==> config.mk <==
export PLATFORM = ihp-sg13g2
export DESIGN_NAME = servo_multi
export DESIGN_NICKNAME = d
export VERILOG_FILES = /design/src/rtl/servo_multi.sv
export SDC_FILE = /design/constraint.sdc
export NUM_CORES = 1
export LEC_CHECK = 0
export ABC_AREA = 1
export ABC_CLOCK_PERIOD_IN_PS = 4600
export BUFFER_PORTS_ARGS = -buffer_cell sg13g2_buf_4
export CAP_MARGIN = 0
export CORE_ASPECT_RATIO = 1.2
export CORE_UTILIZATION = 56
export CTS_CLUSTER_SIZE = 5
export DETAILED_ROUTE_END_ITERATION = 10
export HOLD_SLACK_MARGIN = 0.05
export PLACE_DENSITY = 0.87
export RECOVER_POWER = 100
export SLEW_MARGIN = 10
export SYNTH_ARGS = -nofsm -noshare
export SYNTH_HDL_FRONTEND = slang
export SYNTH_SLANG_ARGS = --single-unit
==> constraint.sdc <==
create_clock -name CLK -period 4.6 [get_ports CLK]
set_clock_uncertainty 0.1 [all_clocks]
set_input_delay 0.92 -clock CLK [delete_from_list [all_inputs] [get_ports CLK]]
set_output_delay 0.92 -clock CLK [all_outputs]
set_load 0.1 [all_outputs]
==> src/rtl/servo_multi.sv <==
// N-channel hobby-servo PWM generator: one shared microsecond prescaler and frame
// counter, per-channel clamped and optionally slew-limited pulse widths.
module servo_multi #(
    parameter int unsigned N_CH      = 4,
    parameter int unsigned CH_W      = 2,
    parameter int unsigned W         = 16,
    parameter int unsigned CLK_F     = 100,
    parameter int unsigned PERIOD_US = 20000,
    parameter int unsigned MIN_US    = 500,
    parameter int unsigned MAX_US    = 2500,
    parameter int unsigned RESET_US  = 1500,
    parameter int unsigned SLEW_US   = 0
) (
    input  logic            CLK,
    input  logic            RST,
    input  logic            wr_en,
    input  logic [CH_W-1:0] wr_ch,
    input  logic [W-1:0]    wr_data,
    input  logic [N_CH-1:0] ch_enable,
    output logic [N_CH-1:0] CONTROL_PIN,
    output logic            frame_start
);

    localparam int unsigned PW = (CLK_F > 1) ? $clog2(CLK_F) : 1;
    localparam int unsigned DW = W + 1;

    logic [PW-1:0]   presc_q, presc_d;
    logic [W-1:0]    count_q, count_d;
    logic [W-1:0]    target_q [N_CH];
    logic [W-1:0]    target_d [N_CH];
    logic [W-1:0]    active_q [N_CH];
    logic [W-1:0]    active_d [N_CH];
    logic [N_CH-1:0] en_q, en_d;
    logic [N_CH-1:0] pin_q, pin_d;
    logic            frame_start_q, frame_start_d;
    logic            tick_c;
    logic            load_c;

    // Clamp the target, then step the active width toward it by at most SLEW_US.
    function automatic logic [W-1:0] next_active(input logic [W-1:0] tgt,
                                                 input logic [W-1:0] act);
        logic [W-1:0]     c;
        logic signed [W:0] d;
        c = tgt;
        if (tgt < W'(MIN_US)) begin
            c = W'(MIN_US);
        end else if (tgt > W'(MAX_US)) begin
            c = W'(MAX_US);
        end
        d = $signed({1'b0, c}) - $signed({1'b0, act});
        if (SLEW_US == 0) begin
            return c;
        end else if (d > $signed(DW'(SLEW_US))) begin
            return act + W'(SLEW_US);
        end else if (d < -$signed(DW'(SLEW_US))) begin
            return act - W'(SLEW_US);
        end
        return c;
    endfunction

    always_comb begin
        tick_c        = (presc_q == PW'(CLK_F - 1));
        load_c        = tick_c && (count_q == W'(PERIOD_US - 1));
        presc_d       = tick_c ? '0 : presc_q + PW'(1);
        count_d       = count_q;
        frame_start_d = load_c;
        en_d          = load_c ? ch_enable : en_q;
        if (load_c) begin
            count_d = '0;
        end else if (tick_c) begin
            count_d = count_q + W'(1);
        end
        // The load reads target_q, so a write on the load edge lands next frame.
        for (int i = 0; i < N_CH; i++) begin
            target_d[i] = target_q[i];
            active_d[i] = active_q[i];
            if (wr_en && (wr_ch == CH_W'(i))) begin
                target_d[i] = wr_data;
            end
            if (load_c) begin
                active_d[i] = next_active(target_q[i], active_q[i]);
            end
            pin_d[i] = en_q[i] && (count_q < active_q[i]);
        end
    end

    always_ff @(posedge CLK) begin
        if (RST) begin
            presc_q       <= '0;
            count_q       <= '0;
            en_q          <= '0;
            pin_q         <= '0;
            frame_start_q <= 1'b0;
            for (int i = 0; i < N_CH; i++) begin
                target_q[i] <= W'(RESET_US);
                active_q[i] <= W'(RESET_US);
            end
        end else begin
            presc_q       <= presc_d;
            count_q       <= count_d;
            en_q          <= en_d;
            pin_q         <= pin_d;
            frame_start_q <= frame_start_d;
            for (int i = 0; i < N_CH; i++) begin
                target_q[i] <= target_d[i];
                active_q[i] <= active_d[i];
            end
        end
    end

    assign CONTROL_PIN = pin_q;
    assign frame_start = frame_start_q;

endmodule

# ---- Word-level counts from Yosys, hierarchy flattened
# Memories as Yosys holds them, arrays and structs flattened.
# Cells that the tools add are included.
dict set report op_classes {
  add_sub_neg 2
  order_cmp 12
  eq_ne 5
  n_mux 27
  bitwise_logic 8
  reduce_logical 12
}
# cell count
set ops {}
lappend ops {{$mux W16} 24}
lappend ops {{$gt A16 B12 Y1 const B} 4}
lappend ops {{$lt A16 B16 Y1} 4}
lappend ops {{$lt A16 B9 Y1 const B} 4}
lappend ops {{$add A16 B1 Y16 const B} 1}
lappend ops {{$eq A16 B15 Y1 const B} 1}
lappend ops {{$logic_and A1 B1 Y1} 9}
lappend ops {{$or A1 B1 Y1} 8}
lappend ops {{$add A7 B1 Y7 const B} 1}
lappend ops {{$eq A7 B7 Y1 const B} 1}
lappend ops {{$eq A2 B2 Y1 const B} 2}
lappend ops {{$reduce_or A2 Y1} 2}
lappend ops {{$mux W1} 3}
lappend ops {{$eq A2 B1 Y1 const B} 1}
lappend ops {{$logic_not A2 Y1} 1}
dict set report word_totals {
  regBits 32
  ramBits 128
  output_inout_bits 5
  word_cells 73
  memories 2
}
# memory words width read_ports rd_ports_with_merged_regs write_ports line
set mem_list {}
lappend mem_list {active_q 4 16 4 0 4 31} ;# logic [W-1:0] active_q [N_CH];
lappend mem_list {target_q 4 16 4 0 4 29} ;# logic [W-1:0] target_q [N_CH];

# ---- Longest topological paths before layout
# Gate-level depths: netlist of run 1.
dict set report depth {
  depth_word 5
  mapped_depth 12
  mapped_depth_nobuf 12
}

# ---- Least setup slack after synthesis of run 1
# No wires, ideal clock.
dict set report synth_timing {
  path_type {input port to flip-flop}
  startpoint {in wr_en}
  endpoint {mem target_q[0][10]}
  setup_time_ns 0.130
  t_arrival_ns 1.609
  slack_ns 2.761
  stages 7
  path_buffers 1
  path_cell_list {inv_1 > nor2_1 > nand2_1 > inv_1 > buf_1 > a21oi_1 > o21ai_1}
}
# item line
set synth_rtl {}
lappend synth_rtl {{from (decl)} 16} ;# input logic wr_en,
lappend synth_rtl {{to (decl)} 29}

# ---- Worst setup path in the final report of run 1
dict set report layout_timing {
  startpoint {reg count_q[4]}
  endpoint {reg count_q[15]}
}
dict set report layout_between {
  elab_chain_cells 3
  elab_cells_between_ends 4
}
# item line
set layout_rtl {}
lappend layout_rtl {{from (decl)} 28} ;# logic [W-1:0] count_q, count_d;
lappend layout_rtl {{from (signal assigned)} 100} ;# count_q <= count_d;
lappend layout_rtl {{branches (longest 3 deep; another with $add A16 B1 Y16)} --}
# Several ways; the timed one is not identified.
# A chain may end at the register's enable or synchronous reset.

==> results of run 1 <==
worst reg2reg max path, stage delays in order (launching register included):
cell and delay (ns):
dfrbpq_1 0.18, buf_1 0.19, nand2_2 0.07, nor2_1 0.07, nand2_1 0.07, nor2_2 0.11
nand3_1 0.17, nor3_1 0.26, nand3_1 0.19, nor3_1 0.33, nand3_1 0.13, a21oi_1 0.09
power by group:
part | switching, mW | internal (mW)
clock network | 0.448 | 1.04
registers | 0.0132 | 1.67
logic | 0.0899 | 0.0357
metrics by stage:
step,util,cells,setup slack [ns],instance area (um2)
floorplan,-,945,2.761,13590
global placement,0.6288,974,2.399,13930
detailed placement,0.6288,974,2.326,13930
CTS,0.7006,1039,2.597,15520
global route,0.6978,1039,2.338,15460
finish,0.6978,1039,2.510,15460
logic make-up after synthesis:
group                  share of synthesized area
AO/OA/AOI/OAI                             0.1942
AND/OR/NAND/NOR                           0.1456
buffers and inverters                    0.09168
flip-flops                                0.5622
XOR/XNOR                                0.005784
other                                  0.0005784
synthesized netlist by cell type (6+ instances only):
cell type    n  area [um2]
a21oi_1     84       762.0
a22oi_1     61       661.8
buf_1       35       254.0
buf_2        6       54.43
dfrbpq_1   144        7054
inv_1      136       740.3
nand2_1     65       471.7
nand3_1     18       163.3
nand4_1     14       152.4
nor2_1      56       406.4
nor3_1      33       299.4
o21ai_1    106       961.6
how the worst min path moves through the flow:
stage	to	startpoint	slack [ns]
floorplan	presc_q[0]	presc_q[0]	0.16
detailed placement	presc_q[0]	presc_q[0]	0.17
finish	presc_q[0]	presc_q[0]	0.18
global route	presc_q[0]	presc_q[0]	0.20
global placement	presc_q[0]	presc_q[0]	0.18
CTS	presc_q[0]	presc_q[0]	0.18
cell type report:
type	count	area, um2	share of cell area
Clock inverter	16	87.09	0.005632
Sequential cell	144	7054	0.4562
Inverter	137	747.5	0.04835
Tie cell	144	1045	0.06759
Timing Repair Buffer	74	704.0	0.04553
Multi-Input combinational cell	475	4320	0.2794
Clock buffer	49	1504	0.09728
flip-flops by register name, summed over array words and instances (netlist names):
name         cells
presc_q          7
en_q             4
count_q         16
active_q        48
frame_start      1
target_q        64
CONTROL_PIN      4
metal layers:
metal   vias up  share of wire
Metal2     2743           0.52
Metal1     3139              -
Metal3      348           0.38
Metal4        4           0.10
Metal5        -         0.0013
==> flow_summary.json, run 1 <==
{
  "fin_crit_ns": 2.090,
  "cts.sinks": 144,
  "grt_usage": 0.1026,
  "cp_max_fo": 8,
  "syn_avg_cell_area_um2": 15.65,
  "wl_per_cell_um": 24.24,
  "ir_worst_vdd_mv": 4.463,
  "timing.rr.start": "count_q[4]",
  "cts-hold-fix-buffers": 0,
  "layout-drive-gt1-share": 0.07603,
  "cts_setup_buffers": 0,
  "cts_root_buffer": "buf_8",
  "grt_start_max_net_pins": 17,
  "metal2_length_um": 13000,
  "slew_headroom": 0.8256,
  "rows": 43,
  "via_per_inst": 6.000,
  "dieArea_mm2": 0.03416,
  "yosysSeqAreaShare": 0.5622,
  "timing.fmax_ghz": 0.4784,
  "syn-cell-area_mm2": 0.01255,
  "grt-busiest-layer": "Metal2",
  "end_kind": "flip-flop",
  "cpMostUsedCell": "nand3_1",
  "synth_ff_type": "dfrbpq_1",
  "grt.metal2_usage": 0.2787,
  "io_buffers": 29,
  "cts_made_buffers": 49,
  "finalHoldViolations": 0,
  "cp_data_arrival_time_ns": 2.23,
  "ys_ff_latch": 144,
  "crit_slowest_cell": "nor3_1",
  "r2r_end": "count_q[15]",
  "dp_hpwl_um": 18910,
  "drv_slew": 0,
  "critPathKind": "flip-flop to flip-flop",
  "antenna_cells": 0,
  "grt_use_metal3": 0.1387,
  "crit_start": "count_q[4]",
  "fill_cells": 993,
  "htreeDepth": 5,
  "tightestPinTransition_ns": 0.4374,
  "cp-endpoint": "count_q[15]",
  "worst_ep_required_time_ns": 4.74,
  "status": "finished with violations",
  "dr.pass1.iters": 5,
  "rsz0062_at_grt": "no",
  "path_cells": "buf_1 -> nand2_2 -> nor2_1 -> nand2_1 -> nor2_2 -> nand3_1 -> nor3_1 -> nand3_1 -> nor3_1 -> nand3_1 -> a21oi_1",
  "vias": 6234,
  "use_metal4": 0.008109,
  "layout_common_cells": "inv_1 (152), dfrbpq_1 (144), tiehi (144)",
  "fin_crit_sh": 0.4544,
  "fin_nets": 1050,
  "powerDensity_mw_per_mm2": 213.2,
  "clkTransAtPathRegs_ns": 0.02,
  "core_area_mm2": 0.02216,
  "crit_buf_inv": 1,
  "final_common_cell": "inv_1",
  "whs_ns": 0.1779,
  "drv_fanout": 1,
  "ys_warn_count": 1,
  "first_global_vias": 5989,
  "die_x_um": 171.7,
  "dr_wl_metal3_um": 9544,
  "critPathMaxStageDelay_ns": 0.33,
  "antenna_found_initial": 0,
  "cts_resized": 0,
  "tritoncts": "built",
  "insertion_delay_ns": 0.37,
  "total_power_mw": 3.296,
  "drt_wl_total_um": 25180,
  "leakagePower_nw": 522.3,
  "failed_checks": "max-fanout violations",
  "route.metal4.wl_um": 2607,
  "ff2ff_setup_slack_ns": 2.51,
  "hold_path_depth": 1,
  "io_pins": 30,
  "setup_violations": 0,
  "area.growth.synth_to_final_pct": 23.20,
  "initialDrtViolationCount": 461,
  "hold_path_class": "flip-flop to flip-flop",
  "cap_violations": 0,
  "grt_pass1_wl_um": 39550,
  "route.detailed.drc": 0,
  "place_congestion": 0.5127,
  "fp.dieH_um": 199.0,
  "tns_ns": 0,
  "start_util": 0.5664,
  "cp.depth": 11,
  "ff2ff_path_depth": 11,
  "synth.distinct_cells": 27,
  "ant_nets": 0,
  "gr-total-overflow": 0,
  "startpoint_type": "flip-flop",
  "cts_buffer_depth": 3,
  "crit_family": "simple AND/OR/NAND/NOR gates",
  "nWellTaps": 0,
  "syn_inst": 802
}
Power figures use the tool's default switching activity.
==> run 2: changes to the inputs <==
ABC_AREA = 0   (was 1)
ABC_CLOCK_PERIOD_IN_PS = 1800   (was 4600)
CORE_UTILIZATION = 55   (was 56)
PLACE_DENSITY = 0.88   (was 0.87)
clock period = 1.8 ns   (was 4.6 ns; I/O delays follow)
==> flow_summary.json, run 2 <==
{
  "top_regs": "target_q x64, active_q x48, count_q x16",
  "hold_path_depth": 3,
  "cap_violations": 0,
  "tns_ns": 0,
  "vias": 7028,
  "nWellTaps": 0,
  "layout_common_cells": "nand2_1 (181), dfrbpq_1 (144), tiehi (144)",
  "crit_slowest_cell": "dfrbpq_1",
  "path_cells": "and3_1 -> and4_1 -> nand3_1 -> buf_4 -> buf_2 -> buf_1 -> nor4_1 -> nand2b_1",
  "grt_start_max_net_pins": 17,
  "cp_max_fo": 8,
  "io_pins": 30,
  "io_buffers": 29,
  "wl_per_cell_um": 24.95,
  "fill_cells": 1127,
  "syn-cell-area_mm2": 0.01364,
  "synth_area_leader_cell": "dfrbpq_1",
  "ys_ff_latch": 144,
  "status": "finished with violations",
  "die_x_um": 178.7,
  "cts_made_buffers": 49,
  "gr-total-overflow": 0,
  "synth_area_leaders": "dfrbpq_1 (52%), nand2_1 (9.6%), nand3_1 (4.7%), a21oi_1 (4.5%), nor2_1 (4.2%)",
  "p_clk_frac": 0.455,
  "drv_fanout": 1,
  "ir_worst_vdd_mv": 6.270,
  "failed_checks": "max-fanout violations",
  "layout-drive-gt1-share": 0.06737,
  "cts.sinks": 144,
  "critPathKind": "flip-flop to flip-flop",
  "dr.pass1.iters": 5,
  "top_register": "target_q",
  "start_util": 0.5605,
  "drv_slew": 0,
  "dp_hpwl_um": 20680,
  "tightestPinTransition_ns": 0.4293,
  "dieArea_mm2": 0.03709,
  "synth.most_common_cell": "nand2_1",
  "final_common_cell": "nand2_1",
  "hold_path_class": "input pin to flip-flop",
  "synth.distinct_cells": 33,
  "grt_usage": 0.1065,
  "fp.dieH_um": 207.5,
  "fin_nets": 1154,
  "grt_pass1_wl_um": 45370,
  "fin_crit_ns": 1.671,
  "yosysSeqAreaShare": 0.5173,
  "dp_cells": 1078,
  "finalHoldViolations": 0,
  "via_per_inst": 6.149,
  "whs_ns": 0.07488,
  "ys_warn_count": 1,
  "antenna_cells": 0,
  "first_global_vias": 6875,
  "p_int_mw": 6.999,
  "synth_ff_type": "dfrbpq_1",
  "cp_data_arrival_time_ns": 1.82,
  "clkTransAtPathRegs_ns": 0.03,
  "tritoncts": "built",
  "core_area_mm2": 0.02433,
  "rows": 45,
  "syn_avg_cell_area_um2": 15.32,
  "ant_nets": 0,
  "rsz0062_at_grt": "no",
  "powerDensity_mw_per_mm2": 506.7,
  "drt_wl_total_um": 28520,
  "antenna_found_initial": 0,
  "yosys-top-cells-count": "nand2_1 (181), dfrbpq_1 (144), nor2_1 (78)",
  "timing.fmax_ghz": 0.5984,
  "p_seq_frac": 0.509,
  "area.growth.synth_to_final_pct": 21.78,
  "htreeDepth": 5,
  "fin_crit_sh": 0.9283,
  "cts-hold-fix-buffers": 0,
  "initialDrtViolationCount": 629,
  "power_frac_comb": 0.036,
  "place_congestion": 0.5394,
  "worst_ep_required_time_ns": 1.94,
  "largest_reg_flops": 64,
  "cts_root_buffer": "buf_8",
  "setup_violations": 0,
  "leakagePower_nw": 587.9,
  "startpoint_type": "flip-flop",
  "slew_headroom": 0.8288,
  "end_kind": "flip-flop",
  "finalNonFillerCells": 1143,
  "netSwitchingFraction": 0.1682,
  "cts_buffer_depth": 3,
  "ff2ff_path_depth": 8,
  "route.detailed.drc": 0,
  "synth_top_cell_area_share": 0.5173,
  "syn_inst": 890,
  "switchingPower_mw": 1.415,
  "critPathMaxStageDelay_ns": 0.24,
  "insertion_delay_ns": 0.37
}
run 2: cell types whose count changed after synthesis, sizes merged, moves of 13 or more:
cell and delta:
buf +17, a21oi -17, a22oi -47, nand3 +52, nand2 +111, o21ai -68
nor2 +21, nor4 +30, xor2 +13, nor2b +25, nand2b +30, inv -105
run 2: timing repair:
| item | CTS | global route |
|---|---|---|
| endpoints found under the setup margin | 0 | 1 |
| gates resized for setup | 0 | 1 |
| setup buffers | 0 | 0 |
run 2: power by group through the flow:
stage                     registers (mW)  logic [mW]  clock network [mW]
after floorplan                     4.30       0.188                   0
after global placement              4.31       0.275                   0
after detailed placement            4.32       0.282                   0
after CTS                           4.28       0.291                3.83
after global routing                4.29       0.335                3.99
final                               4.29       0.302                3.83
run 2: cell type report:
| type | count | area [um2] | share of cell area |
|---|---|---|---|
| sequential | 144 | 7054 | 0.4248 |
| multi-input combinational | 651 | 5802 | 0.3494 |
| clock buffer | 49 | 1504 | 0.09057 |
| tie | 144 | 1045 | 0.06293 |
| timing repair buffer | 107 | 939.9 | 0.05659 |
| inverter | 32 | 174.2 | 0.01049 |
| clock inverter | 16 | 87.09 | 0.005244 |
run 2: worst max-delay path: cells and delay by family, from the launching register on:
| kind | cells | cell delay (ns) |
|---|---|---|
| buf+inv | 3 | 0.35 |
| flops | 1 | 0.24 |
| simple gates | 5 | 0.87 |
run 2: final timing paths:
check / from / to / slack, ns
min reg2reg: en_q[2] / CONTROL_PIN[2] / 0.19
max: count_q[10] / active_q[2][1] / 0.13
min: ch_enable[1] / en_q[1] / 0.07
max reg2reg: count_q[10] / active_q[2][1] / 0.13
run 2: metrics by stage:
| stage | setup WS [ns] | power [mW] | utilization | area, um2 |
|---|---|---|---|---|
| 6_report | 0.1290 | 8.415 | 0.6826 | 16610 |
| 2_1_floorplan | 0.4121 | 4.491 | - | 14670 |
| 3_5_place_dp | 0.2000 | 4.597 | 0.6204 | 15090 |
| 3_3_place_gp | 0.2792 | 4.588 | 0.6204 | 15090 |
| 4_1_cts | 0.1533 | 8.409 | 0.6858 | 16690 |
| 5_1_grt | 0.005536 | 8.614 | 0.6826 | 16610 |
run 2: kinds of logic after synthesis:
kind of cell / count (synthesis) / share of synthesized area
compound gates: 131 / 0.09337
xor+xnor: 25 / 0.02661
flops: 144 / 0.5173
buf+inv: 94 / 0.05642
simple gates: 495 / 0.3058
other cells: 1 / 0.0005322
run 2: metal layers:
| metal | GRT usage | share of wire | wire [um] | vias up |
|---|---|---|---|---|
| Metal1 | - | - | - | 3467 |
| Metal5 | 0 | 0 | 0 | - |
| Metal2 | 0.2872 | 0.54 | 15310 | 3206 |
| Metal4 | 0.01210 | 0.086 | 2449 | 0 |
| Metal3 | 0.1428 | 0.38 | 10760 | 355 |
==> run 3: changes to the inputs <==
BUFFER_PORTS_ARGS = -buffer_cell sg13g2_buf_2   (was -buffer_cell sg13g2_buf_4)
PLACE_DENSITY = default   (was 0.88)
PLACE_DENSITY_LB_ADDON = 0.12   (was default)
==> flow_summary.json, run 3 (synthesis gave the netlist of run 2 again) <==
{
  "status": "finished with violations",
  "failed_checks": "max-fanout violations",
  "area.growth.synth_to_final_pct": 21.63,
  "antenna_cells": 0,
  "top_register": "target_q",
  "vias": 6588,
  "cts.sinks": 144,
  "fin_crit_sh": 0.9225,
  "grt_usage": 0.09896,
  "fin_crit_ns": 1.660,
  "place_congestion": 0.5001,
  "largest_reg_flops": 64,
  "critPathKind": "flip-flop to flip-flop",
  "rows": 45,
  "top_regs": "target_q x64, active_q x48, count_q x16",
  "leakagePower_nw": 565.6,
  "cp_max_fo": 7,
  "end_kind": "flip-flop",
  "multi_input_area_mm2": 0.005795,
  "setup_violations": 0,
  "dieArea_mm2": 0.03709,
  "cts_resized": 0,
  "hold_path_depth": 3,
  "layout_common_cells": "nand2_1 (181), dfrbpq_1 (144), tiehi (144)",
  "htreeDepth": 5,
  "hold_path_class": "input pin to flip-flop",
  "ir_worst_vdd_mv": 7.456,
  "die_x_um": 178.7,
  "clkTransAtPathRegs_ns": 0.03,
  "tns_ns": 0,
  "tritoncts": "built",
  "via_per_inst": 5.729,
  "powerDensity_mw_per_mm2": 506.7,
  "start_util": 0.5605,
  "nWellTaps": 0,
  "route.detailed.drc": 0,
  "io_buffers": 29,
  "ant_nets": 0,
  "wl_per_cell_um": 23.11,
  "cts_buffer_depth": 3,
  "core_area_mm2": 0.02433,
  "cts_made_buffers": 49,
  "cts_root_buffer": "buf_8",
  "dr.pass1.iters": 7,
  "rsz0062_at_grt": "no",
  "io_pins": 30,
  "initialDrtViolationCount": 424,
  "cp_data_arrival_time_ns": 1.81,
  "cap_violations": 0,
  "fin_nets": 1161,
  "timing.fmax_ghz": 0.6023,
  "ff2ff_path_depth": 8,
  "startpoint_type": "flip-flop",
  "dp_hpwl_um": 20270,
  "finalHoldViolations": 0,
  "drv_fanout": 1,
  "grt_pass1_wl_um": 42310,
  "gr-total-overflow": 0,
  "layout-drive-gt1-share": 0.07043,
  "final_common_cell": "nand2_1",
  "drv_slew": 0,
  "dp_cells": 1080,
  "seqCellArea_mm2": 0.007054,
  "cts_setup_buffers": 0,
  "first_global_vias": 6642,
  "drt_wl_total_um": 26580,
  "antenna_found_initial": 0,
  "fp.dieH_um": 207.5,
  "grt_start_max_net_pins": 17,
  "worst_ep_required_time_ns": 1.95,
  "insertion_delay_ns": 0.37,
  "slew_headroom": 0.8305,
  "tightestPinTransition_ns": 0.4249,
  "fill_cells": 1240,
  "finalNonFillerCells": 1150
}
[run 3: final cells by class]
cell class                      count  share of cell area
Sequential cell                   144              0.4253
Clock inverter                     16            0.005251
Inverter                           32             0.01050
Timing Repair Buffer              114             0.05590
Multi-Input combinational cell    651              0.3494
Tie cell                          144             0.06301
Clock buffer                       49             0.09068
[run 3: where the power goes]
part,internal (mW),switching [mW],total [mW]
combinational,0.0935,0.199,0.292
sequential,4.25,0.0372,4.29
clock,2.66,1.17,3.83
total,7.00,1.40,8.41
[run 3: stage by stage]
stage          hold WS [ns]  worst slack (ns)    util  instance area (um2)  total power, mW
6_report            0.08992            0.1396  0.6817                16590            8.405
3_3_place_gp         0.1729            0.2409  0.6145                14950            4.594
4_1_cts             0.05813            0.1861  0.6799                16540            8.409
5_1_grt             0.05182           0.01834  0.6817                16590            8.635
3_5_place_dp         0.1827            0.2033  0.6145                14950            4.599
2_1_floorplan        0.1529            0.4121       -                14670            4.491
[run 3: worst paths after layout]
kind / start / endpoint / slack (ns)
worst max-delay path: count_q[4] / active_q[3][6] / 0.14
worst min register to register: en_q[2] / CONTROL_PIN[2] / 0.19
worst min-delay path: wr_data[9] / target_q[3][9] / 0.09
worst max register to register: count_q[4] / active_q[3][6] / 0.14
[run 3: metal layers]
| metal | global-route usage | wire length, um |
|---|---|---|
| Metal5 | 0 | 31 |
| Metal4 | 0.001815 | 1415 |
| Metal3 | 0.1447 | 10710 |
| Metal2 | 0.2612 | 14410 |
[run 3: repair_timing]
item | in CTS | in global routing
setup endpoints to repair | 0 | 0
endpoints found under the hold margin | 0 | 5
hold buffers | 0 | 5
[run 3: critical path, cell delays in order, from the launching register on]
cell and delay [ns]:
dfrbpq_1 0.24, nand4_1 0.18, nor4_2 0.20, and2_1 0.19, and2_1 0.20, buf_1 0.16
buf_1 0.15, nor3_1 0.07, nor2_1 0.05
